<file path="src/rtl/event_line_encoder_pkg.sv">
// -----------------------------------------------------------------------------
// line_codec_pkg
// Shared constants, FSM state type and mask helper for the event line encoder.
//   N_LINES     : number of event lines (8)
//   CODE_W      : width of the encoded line index (3)
//   state_t     : offer state machine states (IDLE, OFFER)
//   onehot_mask : one-hot vector selecting the line named by an index
// -----------------------------------------------------------------------------
package line_codec_pkg;

  localparam int N_LINES = 8;
  localparam int CODE_W  = $clog2(N_LINES);

  typedef enum logic [0:0] {
    IDLE  = 1'b0,
    OFFER = 1'b1
  } state_t;

  // One-hot mask with only bit idx set; used to clear a single pending line.
  function automatic logic [N_LINES-1:0] onehot_mask(input logic [CODE_W-1:0] idx);
    logic [N_LINES-1:0] mask;
    mask = {{(N_LINES-1){1'b0}}, 1'b1} << idx;
    return mask;
  endfunction

endpackage

</file>
<file path="src/rtl/event_line_encoder_if.sv">
// -----------------------------------------------------------------------------
// event_line_encoder_if
// Valid/ready code channel from the encoder to its single consumer.
//   out_valid : code is valid (driven by master)
//   out_ready : consumer ready (driven by slave)
//   code      : encoded line index (driven by master)
// -----------------------------------------------------------------------------
interface event_line_encoder_if;
  import line_codec_pkg::*;

  logic              out_valid;
  logic              out_ready;
  logic [CODE_W-1:0] code;

  modport master (output out_valid, output code, input out_ready);
  modport slave  (input out_valid, input code, output out_ready);

endinterface

</file>
<file path="src/rtl/prio_enc_8to3.sv">
// -----------------------------------------------------------------------------
// prio_enc_8to3
// Combinational priority encoder: index of the highest set bit (bit 7 wins).
//   vec : input vector
//   idx : index of the highest set bit (0 when vec is zero)
//   any : at least one bit of vec is set
// -----------------------------------------------------------------------------
module prio_enc_8to3
  import line_codec_pkg::*;
(
  input  logic [N_LINES-1:0] vec,
  output logic [CODE_W-1:0]  idx,
  output logic               any
);

  // Highest-priority lookup; an all-zero vector yields index 0.
  always_comb begin
    idx = 3'd0;
    any = |vec;
    casez (vec)
      8'b1???_????: idx = 3'd7;
      8'b01??_????: idx = 3'd6;
      8'b001?_????: idx = 3'd5;
      8'b0001_????: idx = 3'd4;
      8'b0000_1???: idx = 3'd3;
      8'b0000_01??: idx = 3'd2;
      8'b0000_001?: idx = 3'd1;
      default:      idx = 3'd0;
    endcase
  end

endmodule

</file>
<file path="src/rtl/event_line_encoder.sv">
// -----------------------------------------------------------------------------
// event_line_encoder
// Captures single-cycle event pulses into a pending register and offers the
// index of the highest pending line over a valid/ready channel. An accepted
// code clears its pending bit; a new pulse on the same edge keeps it pending.
//   clk, rst_n : clock, asynchronous active-low reset
//   Enable     : capture enable for F
//   F          : event lines, bit 7 highest priority
//   ovf_clear  : synchronous clear of the sticky overflow flags
//   out_if     : code channel (out_valid, out_ready, code)
//   pending    : current pending register
//   overflow   : sticky per-line flag, event hit an already-pending line
// -----------------------------------------------------------------------------
module event_line_encoder
  import line_codec_pkg::*;
(
  input  logic                 clk,
  input  logic                 rst_n,
  input  logic                 Enable,
  input  logic [N_LINES-1:0]   F,
  input  logic                 ovf_clear,
  event_line_encoder_if.master out_if,
  output logic [N_LINES-1:0]   pending,
  output logic [N_LINES-1:0]   overflow
);

  state_t              state_r, state_nxt_s;
  logic [N_LINES-1:0]  pending_r, pending_nxt_s;
  logic [N_LINES-1:0]  overflow_r, overflow_nxt_s;
  logic [CODE_W-1:0]   code_r, code_nxt_s;
  logic                valid_r, valid_nxt_s;

  logic [CODE_W-1:0]   enc_idx_s;
  logic                enc_any_s;
  logic                accept_s;
  logic [N_LINES-1:0]  set_s;
  logic [N_LINES-1:0]  clr_mask_s;

  prio_enc_8to3 u_prio (
    .vec (pending_r),
    .idx (enc_idx_s),
    .any (enc_any_s)
  );

  assign pending          = pending_r;
  assign overflow         = overflow_r;
  assign out_if.out_valid = valid_r;
  assign out_if.code      = code_r;

  // Pending/overflow update: a same-edge set beats the accept clear.
  always_comb begin
    accept_s       = valid_r & out_if.out_ready;
    set_s          = {N_LINES{1'b0}};
    clr_mask_s     = {N_LINES{1'b0}};
    overflow_nxt_s = overflow_r;
    if (Enable) begin
      set_s = F;
    end else begin
      set_s = {N_LINES{1'b0}};
    end
    if (accept_s) begin
      clr_mask_s = onehot_mask(code_r);
    end else begin
      clr_mask_s = {N_LINES{1'b0}};
    end
    pending_nxt_s = (pending_r & ~clr_mask_s) | set_s;
    // A line being accepted on this edge is not an overflow.
    if (ovf_clear) begin
      overflow_nxt_s = {N_LINES{1'b0}};
    end else begin
      overflow_nxt_s = overflow_r | (set_s & pending_r & ~clr_mask_s);
    end
  end

  // Offer FSM next-state: the code is latched on entry to OFFER and held there.
  always_comb begin
    state_nxt_s = state_r;
    valid_nxt_s = valid_r;
    code_nxt_s  = code_r;
    case (state_r)
      IDLE: begin
        if (enc_any_s) begin
          state_nxt_s = OFFER;
          valid_nxt_s = 1'b1;
          code_nxt_s  = enc_idx_s;
        end else begin
          valid_nxt_s = 1'b0;
        end
      end
      OFFER: begin
        if (out_if.out_ready) begin
          state_nxt_s = IDLE;
          valid_nxt_s = 1'b0;
        end else begin
          valid_nxt_s = 1'b1;
        end
      end
      default: begin
        state_nxt_s = IDLE;
        valid_nxt_s = 1'b0;
      end
    endcase
  end

  // FSM state register.
  always_ff @(posedge clk or negedge rst_n) begin
    if (!rst_n) begin
      state_r <= IDLE;
    end else begin
      state_r <= state_nxt_s;
    end
  end

  // Data and output registers.
  always_ff @(posedge clk or negedge rst_n) begin
    if (!rst_n) begin
      pending_r  <= {N_LINES{1'b0}};
      overflow_r <= {N_LINES{1'b0}};
      code_r     <= {CODE_W{1'b0}};
      valid_r    <= 1'b0;
    end else begin
      pending_r  <= pending_nxt_s;
      overflow_r <= overflow_nxt_s;
      code_r     <= code_nxt_s;
      valid_r    <= valid_nxt_s;
    end
  end

endmodule
</file>
<file path="src/flat_wrapper.sv">
// flat-port wrapper written by rule: the top's interface ports become plain ports
module event_line_encoder_flat import line_codec_pkg::*;
  (clk, rst_n, Enable, F, ovf_clear, pending, overflow, out_if_out_valid, out_if_code, out_if_out_ready);
  event_line_encoder_if out_if_i ();
  input  logic clk;
  input  logic rst_n;
  input  logic Enable;
  input  logic [N_LINES-1:0] F;
  input  logic ovf_clear;
  output logic [N_LINES-1:0] pending;
  output logic [N_LINES-1:0] overflow;
  output wire logic [$bits(out_if_i.out_valid)-1:0] out_if_out_valid;
  output wire logic [$bits(out_if_i.code)-1:0] out_if_code;
  input wire logic [$bits(out_if_i.out_ready)-1:0] out_if_out_ready;
  assign out_if_out_valid = out_if_i.out_valid;
  assign out_if_code = out_if_i.code;
  assign out_if_i.out_ready = out_if_out_ready;
  event_line_encoder u_core (.clk(clk), .rst_n(rst_n), .Enable(Enable), .F(F), .ovf_clear(ovf_clear), .out_if(out_if_i), .pending(pending), .overflow(overflow));
endmodule
</file>
<file path="config.mk">
export PLATFORM = asap7
export DESIGN_NAME = event_line_encoder_flat
export DESIGN_NICKNAME = d
export VERILOG_FILES = /design/src/rtl/event_line_encoder_pkg.sv /design/src/rtl/event_line_encoder_if.sv /design/src/rtl/prio_enc_8to3.sv /design/src/rtl/event_line_encoder.sv /design/src/flat_wrapper.sv
export SDC_FILE = /design/constraint.sdc
export NUM_CORES = 1
export LEC_CHECK = 0
export ABC_AREA = 0
export BUFFER_PORTS_ARGS = -buffer_cell BUFx2_ASAP7_75t_R
export CAP_MARGIN = 20
export CORE_UTILIZATION = 47
export CORNER = TC
export DETAILED_ROUTE_END_ITERATION = 10
export MAX_ROUTING_LAYER = M5
export PLACE_DENSITY = 0.79
export SLEW_MARGIN = 20
export SYNTH_ARGS = -nofsm -noshare
export SYNTH_HDL_FRONTEND = slang
export SYNTH_HIERARCHICAL = 1
export SYNTH_MINIMUM_KEEP_SIZE = 0
export SYNTH_SLANG_ARGS = --single-unit
export TNS_END_PERCENT = 20
</file>
<file path="constraint.sdc">
# times in ps, capacitances in fF
create_clock -name clk -period 250 [get_ports clk]
set_input_delay 25 -clock clk [delete_from_list [all_inputs] [get_ports clk]]
set_output_delay 25 -clock clk [all_outputs]
set_load 1 [all_outputs]
</file>
Yosys cells after proc, flatten, opt, wreduce, memory -nomap -nowiden:

Index checks and enable logic that the tools add are counted.

* output and inout bits: 20
* memory bits (writable): 0
* bits of input ports: 13
* memories kept: 0
* logic and storage cells: 28
* ROM bits: 0
* bits in registers: 20
* bits in latches: 0

* mux-type cells: 7
* reductions and logical operators: 2
* order comparisons: 0
* multipliers: 0
* bitwise logic cells: 8
* eq/ne operators: 6
* divide/modulo/power cells: 0
* shift operators: 1
* add/sub/neg operators: 0

Operators with widths (number)
* $and A8 B8 Y8: 3
* $mux W8: 3
* $pmux W3 S7: 1
* $or A8 B8 Y8: 2
* $not A8 Y8: 1
* $reduce_or A8 Y1: 1
* $shl A1 B3 Y8 const A: 1
* $eq A7 B1 Y1 const B: 1
* $eq A6 B1 Y1 const B: 1
* $eq A5 B1 Y1 const B: 1
* $eq A4 B1 Y1 const B: 1
* $eq A3 B1 Y1 const B: 1
* $eq A2 B1 Y1 const B: 1
* $mux W1: 2
* $pmux W1 S2: 1
* $reduce_and A2 Y1: 1
* $and A1 B1 Y1: 1
* $not A1 Y1: 1

Logic depth before layout (Yosys ltp):

Gate-level depths: netlist of run 1.

* depth in word-level cells: 6
* depth in mapped cells: 6
* gate-level depth less buffers: 6

Modules after synthesis:

The synthesis of run 1 kept the hierarchy.

Modules (own cells, without submodules)
* event_line_encoder: cells an instance 93, seq. area each 7.582 um^2, area an instance 14.157 um^2, instances 1
* prio_enc_8to3: cells an instance 10, seq. area each 0.000 um^2, area an instance 0.904 um^2, instances 1

Worst setup path before layout of run 1:

OpenSTA, ideal clock, no wires.

* path kind: reg2reg
* start point: register u_core.pending_r[5], in the netlist u_core/pending[5]
* end point: register u_core.code_r[0], in the netlist u_core/out_if.code[0]
* period minus slack after synthesis: 261.2 ps
* arrival: 242.3 ps
* stages on the path, launching flop included: 6
* data required time: 231.0 ps
* setup slack: -11.2 ps
* buffers on the path: 0
* library setup time: 19.0 ps
* cell sequence: DFFASRHQNx1 -> INVx1 -> OR4x1 -> OR5x1 -> NAND2x1 -> OA21x2

* word-level cells in the longest chain between the ends: 2
* elaborated cells on any way between the ends: 8
* classes of those cells: eq/ne (5); mux (1); reduce/logical (2)

Ends and longest elaborated chain
* from (decl): RTL line event_line_encoder.sv:28 `logic [N_LINES-1:0] pending_r, pending_nxt_s;`
* from (signal assigned): RTL line event_line_encoder.sv:117 `pending_r <= {N_LINES{1'b0}};`
* from (signal assigned): RTL line event_line_encoder.sv:122 `pending_r <= pending_nxt_s;`
* $reduce_or A8 Y1: RTL line prio_enc_8to3.sv:19 `any = |vec;`
* via u_core.enc_any_s: RTL line event_line_encoder.sv:34 `logic enc_any_s;`
* $reduce_and A2 Y1 (no line)
* to (signal assigned): RTL line event_line_encoder.sv:119 `code_r <= {CODE_W{1'b0}};`
* to (signal assigned): RTL line event_line_encoder.sv:124 `code_r <= code_nxt_s;`
* to (decl): RTL line event_line_encoder.sv:30 `logic [CODE_W-1:0] code_r, code_nxt_s;`

The timed path passes the listed nets, and every way through them passes these cells.
A chain may end at the register's enable or synchronous reset.

Worst setup path in the final report of run 1:

* start point: register u_core.pending_r[5], in the netlist u_core/pending[5]
* end point: register u_core.code_r[2], in the netlist u_core/out_if.code[2]

* word-level cells in the longest chain between the ends: 2
* elaborated cells on any way between the ends: 8
* classes of those cells: eq/ne (5); mux (1); reduce/logical (2)

Ends and longest elaborated chain
* $eq A7 B1 Y1, or another cell as far along: RTL line prio_enc_8to3.sv:20 `casez (vec)`
* $pmux W3 S7 *: RTL line prio_enc_8to3.sv:20
* via u_core.enc_idx_s[2]: RTL line event_line_encoder.sv:33 `logic [CODE_W-1:0] enc_idx_s;`

The timed path passes the listed nets; every way through them passes the cells marked *.

==> results.toml, run 1 <==
[status]
status = "complete, no violations"

[global_route]
grt_first_pass_wirelength_um = 538
overflow = 0
grt_use_total_pct = 9.47
grt_max_degree = 20
grt_pass1_vias = 1228

[timing]
rsz0062_at_grt = "false"
tightest_slew_ps = 87.8
slew_viol_final = 0
finalSetupViolations = 0
finalHoldViolations = 0
post-route-min-period_ps = 245
finalCritPeriodShare_pct = 98.2
tns_ps = 0
skew_ps = 3.83
slew_headroom_pct = 72.5
max_freq_ghz = 4.07

[critical_path]
path_class = "reg -> reg"
slowest_stage = "DFFASRHQNx1"
r2r-start = "u_core/pending[5]"
worstSetupStartpointType = "register"
crit_required_ps = 282
r2r-end = "u_core/out_if.code[2]"
critPathArrivalTime_ps = 277
slowest_delay_ps = 68
critPathLaunch = "u_core/pending[5]"
worstSetupEndpointType = "register"
rrSetupSlack_ps = 5
crit_chain = "INVx2, OR4x1, OR5x1, NAND2x2, OA21x2"
reg2regPathDepth = 5
critPathMaxFanout = 6

[synthesis]
avgSynthCellArea_um2 = 0.146
syn_inst = 103
synthesis.area_um2 = 15.1
yosysUniqueCellTypes = 24
async_reset_ff_share_pct = 100
synth_top_flop_cell = "DFFASRHQNx1"
synth_top_area_share_pct = 50.3
yosysSeqAreaShare_pct = 50.3
ys_ff_latch = 20
ys_warn_count = 34
yosys.area.top_type = "DFFASRHQNx1"
synth_commonest_cells = "DFFASRHQNx1 (20), INVx1 (20), NAND2x1 (9)"
yosys-top-cells-area = "DFFASRHQNx1 (50%), INVx1 (5.8%), OAI22x1 (5.8%)"

[final_layout]
post-route-util_pct = 69.7
antenna_cells = 0
nNetsFinal = 189
area_growth_pct = 40.3
fill_cells = 181
seq_area_um2 = 7.58
drive_gt1_share_pct = 40.6
multi_input_area_um2 = 6.04

[clock_tree]
ctsHtreeMaxLevel = 1
cts_sinks = 20
clk_latency_ps = 47
cts_tree = "built"
clockBufferDepth = 2
root_buffer = "BUFx2"
numCtsBuffers = 3
cts.reportedPaths.clkPinSlew_ps = 34

[min_path]
worst_hold_path.endpoint = "u_core/overflow[2]"
hp-start = "ovf_clear"
min_path_cells = 2
min_path_type = "in -> reg"

[die]
die_h_um = 7.66
die_x_um = 7.66
rows = 20
fp.dieArea_um2 = 58.7
io_pins = 33
core_area_um2 = 30.3
initial_core_util_pct = 49.7

[drt]
drc = 0
drt_iter0_markers = 10
wirelength_um = 327
first_pass_iters = 2
num_vias = 1245
drt-wirelength-per-cell_um = 1.52
ant_nets = 0
via_per_inst = 5.79

[placed_design]
place_congestion = 0.556
dp_hpwl_um = 251
io_buffers = 32

[power_and_ir_drop]
power.total_w = 0.000318
ir_worst_vdd_uv = 7520
power.density_mw_per_mm2 = 15000
cellLeakagePower_nw = 15.3

[run]
cap_violations = 0
-- timing repair --
item                                    CTS  global route
resized for setup                         0             0
endpoints found under the hold margin    29             0
endpoints found under the setup margin    3             0
setup buffers                             2             0
hold buffers                             13             0
-- cell type report --
type	count	share of cell area, %
Tap cell	40	5.52
Clock buffer	4	1.86
Sequential cell	20	35.9
Tie cell	20	4.14
Timing Repair Buffer	52	18.4
Multi-Input combinational cell	55	28.6
Inverter	24	5.59
-- layout by cell type, fill, tap and decap left out, types with 2 or more instances in the layout --
cell	count
AND5x1	3
BUFx3	7
BUFx2	48
AO22x2	4
NAND2x1	8
INVx1	18
OR3x1	7
OAI22x1	6
INVx2	4
TIEHIx1	20
AO21x1	2
AND4x1	5
NOR2x1	3
DFFASRHQNx1	20
OA21x2	3
OR5x1	2
OAI21x1	7
-- flip-flops by register name, summed over array words and instances (netlist names) --
| register | flops |
|---|---|
| u_core/state_r | 1 |
| u_core/out_if.code | 3 |
| u_core/pending | 8 |
| u_core/overflow | 8 |
-- worst max-delay path, delay by kind of cell (launching register included) --
kind,cells,cell delay [ps]
AND/OR/NAND/NOR,3,120
AO/OA/AOI/OAI,1,29
buffers and inverters,1,11
flip-flops,1,68
-- layer usage --
layer  track usage (%)  routed length (µm)  share of wire (%)  up-vias
M3                15.3                 166                 51       85
M6                   -                   0                  0        0
M1                   -                   -                  -      477
M2                14.4                 111                 34      665
M4                2.54                  34                 10       18
M5                3.17                  15                4.6        0
M7                   -                   0                  0        -
-- metrics by stage --
stage               hold WS [ps]  area (µm²)  instances  setup slack, ps
detailed placement          40.9        19.6        196             2.23
floorplan                   3.84        16.0        122           0.0333
global placement            40.5        19.6        196             5.58
finish                      4.93        21.1        215             4.57
global route                1.21        21.1        215            0.672
CTS                         3.00        21.1        215             5.70
-- cell families after synthesis --
group                  synth area share [%]
AO/OA/AOI/OAI                          19.3
buffers and inverters                  9.68
AND/OR/NAND/NOR                        20.4
other                                 0.290
flip-flops                             50.3
-- power by group --
part / total [W] / internal (W) / leakage [nW] / switching (W)
clock network: 0.0000549 / 0.0000258 / 0.443 / 0.0000291
registers: 0.000132 / 0.000108 / 3.67 / 0.0000245
logic: 0.000131 / 0.0000666 / 11.1 / 0.0000640
total: 0.000318 / 0.000200 / 15.3 / 0.000118
-- worst max path at each step --
stage,end,slack [ps],cells past startpoint
floorplan,u_core/out_if.code[0],0.03,5
global placement,u_core/out_if.code[0],6,5
detailed placement,u_core/out_if.code[2],2,5
CTS,u_core/out_if.code[2],6,5
global route,u_core/out_if.code[2],0.7,5
finish,u_core/out_if.code[2],5,5
Power figures use the tool's default switching activity.
==> run 2, diff against run 1 <==
--- a/config.mk
+++ b/config.mk
@@ -8,11 +8,11 @@
 export ABC_AREA = 0
 export BUFFER_PORTS_ARGS = -buffer_cell BUFx2_ASAP7_75t_R
 export CAP_MARGIN = 20
-export CORE_UTILIZATION = 47
+export CORE_UTILIZATION = 45
 export CORNER = TC
 export DETAILED_ROUTE_END_ITERATION = 10
 export MAX_ROUTING_LAYER = M5
-export PLACE_DENSITY = 0.79
+export PLACE_DENSITY = 0.74
 export SLEW_MARGIN = 20
 export SYNTH_ARGS = -nofsm -noshare
 export SYNTH_HDL_FRONTEND = slang
==> constraint.sdc (replaced) <==
# times in ps, capacitances in fF
create_clock -name clk -period 268 [get_ports clk]
set_input_delay 26.8 -clock clk [delete_from_list [all_inputs] [get_ports clk]]
set_output_delay 26.8 -clock clk [all_outputs]
set_load 1 [all_outputs]
==> run 2 against run 1 <==
Against the previous run:
- die area increased by 3.3%
- register-to-register slack better by 5 ps
- sequential share of layout area rose by 0.50 points
- largest cell class unchanged
- highest routed layer unchanged
==> results.toml, run 2 (same netlist as run 1, synthesis figures left out) <==
[final_layout]
antenna_cells = 0
drive_gt1_share_pct = 38.0
area_growth_pct = 38.3
layout_common_cells = "BUFx2 (46), INVx1 (20), DFFASRHQNx1 (20), TIEHIx1 (20), NAND2x1 (8)"
layout_commonest_cell = "BUFx2"
post-route-util_pct = 64.2
nNetsFinal = 185

[power_and_ir_drop]
cellLeakagePower_nw = 14.8
power.density_mw_per_mm2 = 13900
ir_worst_vdd_uv = 6790

[die]
fp.dieArea_um2 = 60.6
rows = 21
core_area_um2 = 32.5
initial_core_util_pct = 46.4
die_h_um = 7.79
die_x_um = 7.79
io_pins = 33

[clock_tree]
cts_sinks = 20
cts.reportedPaths.clkPinSlew_ps = 36
cts_tree = "built"
ctsHtreeMaxLevel = 1
clockBufferDepth = 2
clk_latency_ps = 47
root_buffer = "BUFx2"
cts_setup_buffers = 0
numCtsBuffers = 3

[global_route]
grt_first_pass_wirelength_um = 512
grt_max_degree = 21
overflow = 0
grt_pass1_vias = 1233
grt_use_total_pct = 8.75

[drt]
drt-wirelength-per-cell_um = 1.48
first_pass_iters = 3
num_vias = 1249
drt_iter0_markers = 18
wirelength_um = 315
ant_nets = 0
drc = 0
via_per_inst = 5.86

[timing]
whs_ps = 5.42
max_freq_ghz = 3.87
rsz0062_at_grt = "false"
skew_ps = 4.48
slew_viol_final = 0
tns_ps = 0
finalCritPeriodShare_pct = 96.4
slew_headroom_pct = 72.0
post-route-min-period_ps = 258
tightest_slew_ps = 89.6
finalHoldViolations = 0
finalSetupViolations = 0

[critical_path]
worstSetupStartpointType = "register"
critPathMaxFanout = 6
critPathArrivalTime_ps = 291
path_class = "reg -> reg"
worstSetupEndpointType = "register"
crit_required_ps = 301

[status]
status = "complete, no violations"

[placed_design]
dp_hpwl_um = 247
io_buffers = 32
place_congestion = 0.551

[run]
cap_violations = 0

[min_path]
min_path_type = "in -> reg"
## run 2: cell count changes in the layout (fill, tap and decap cells not counted), sizes merged
cell  change
BUF       -4
## run 2: final timing paths
kind	from	to	slack (ps)	depth (start not counted)
worst min-delay path	ovf_clear	u_core/overflow[1]	5	2
worst min register to register	u_core/overflow[4]	u_core/overflow[4]	53	1
max in group asynchronous	rst_n	u_core/overflow[0]	227	3
worst max register to register	u_core/pending[4]	u_core/out_if.code[0]	10	5
worst max-delay path	u_core/pending[4]	u_core/out_if.code[0]	10	5
min in group asynchronous	rst_n	u_core/pending[7]	16	3
## run 2: timing repair
| action | 4_1_cts | 5_1_grt |
|---|---|---|
| setup endpoints to repair | 0 | 3 |
| gates resized for setup | 0 | 1 |
| endpoints found under the hold margin | 29 | 5 |
| hold buffers | 10 | 1 |
## run 2: through the flow
step           worst slack [ps]  cells  total power [W]  area [µm²]
2_1_floorplan              6.75    122         0.000196        15.9
3_3_place_gp               14.1    198         0.000235        19.6
3_5_place_dp               9.17    198         0.000237        19.6
4_1_cts                    4.00    212         0.000289        20.7
5_1_grt                    5.08    213         0.000300        20.8
6_report                   9.60    213         0.000290        20.8
## run 2: per-layer routing
layer	up-vias	GRT usage (%)	part of all wire, %	routed length, µm
M1	469	-	-	-
M5	0	2.33	4.1	13
M7	-	-	0	0
M2	685	13.3	36	114
M6	0	-	0	0
M3	76	14.8	50	159
M4	19	2.17	8.6	27
## run 2: layout make-up
class | count | area (µm²)
fillers | 177 | 11.6
repair buffers | 48 | 3.57
flip-flops and latches | 20 | 7.58
inverters | 24 | 1.15
well taps | 42 | 1.22
clock buffers | 4 | 0.394
tie cells | 20 | 0.875
multi-input cells | 55 | 6.04
## run 2: critical path: stages (launching register included)
cell and delay [ps]:
DFFASRHQNx1 72, INVx1 17, OR4x1 39, OR5x1 59, NAND2x2 28, OA21x2 30
## run 2: report_power, final
group / leakage [nW] / internal, W / switching (W)
Clock: 0.443 / 0.0000241 / 0.0000275
Sequential: 3.67 / 0.000100 / 0.0000233
Combinational: 10.6 / 0.0000576 / 0.0000576
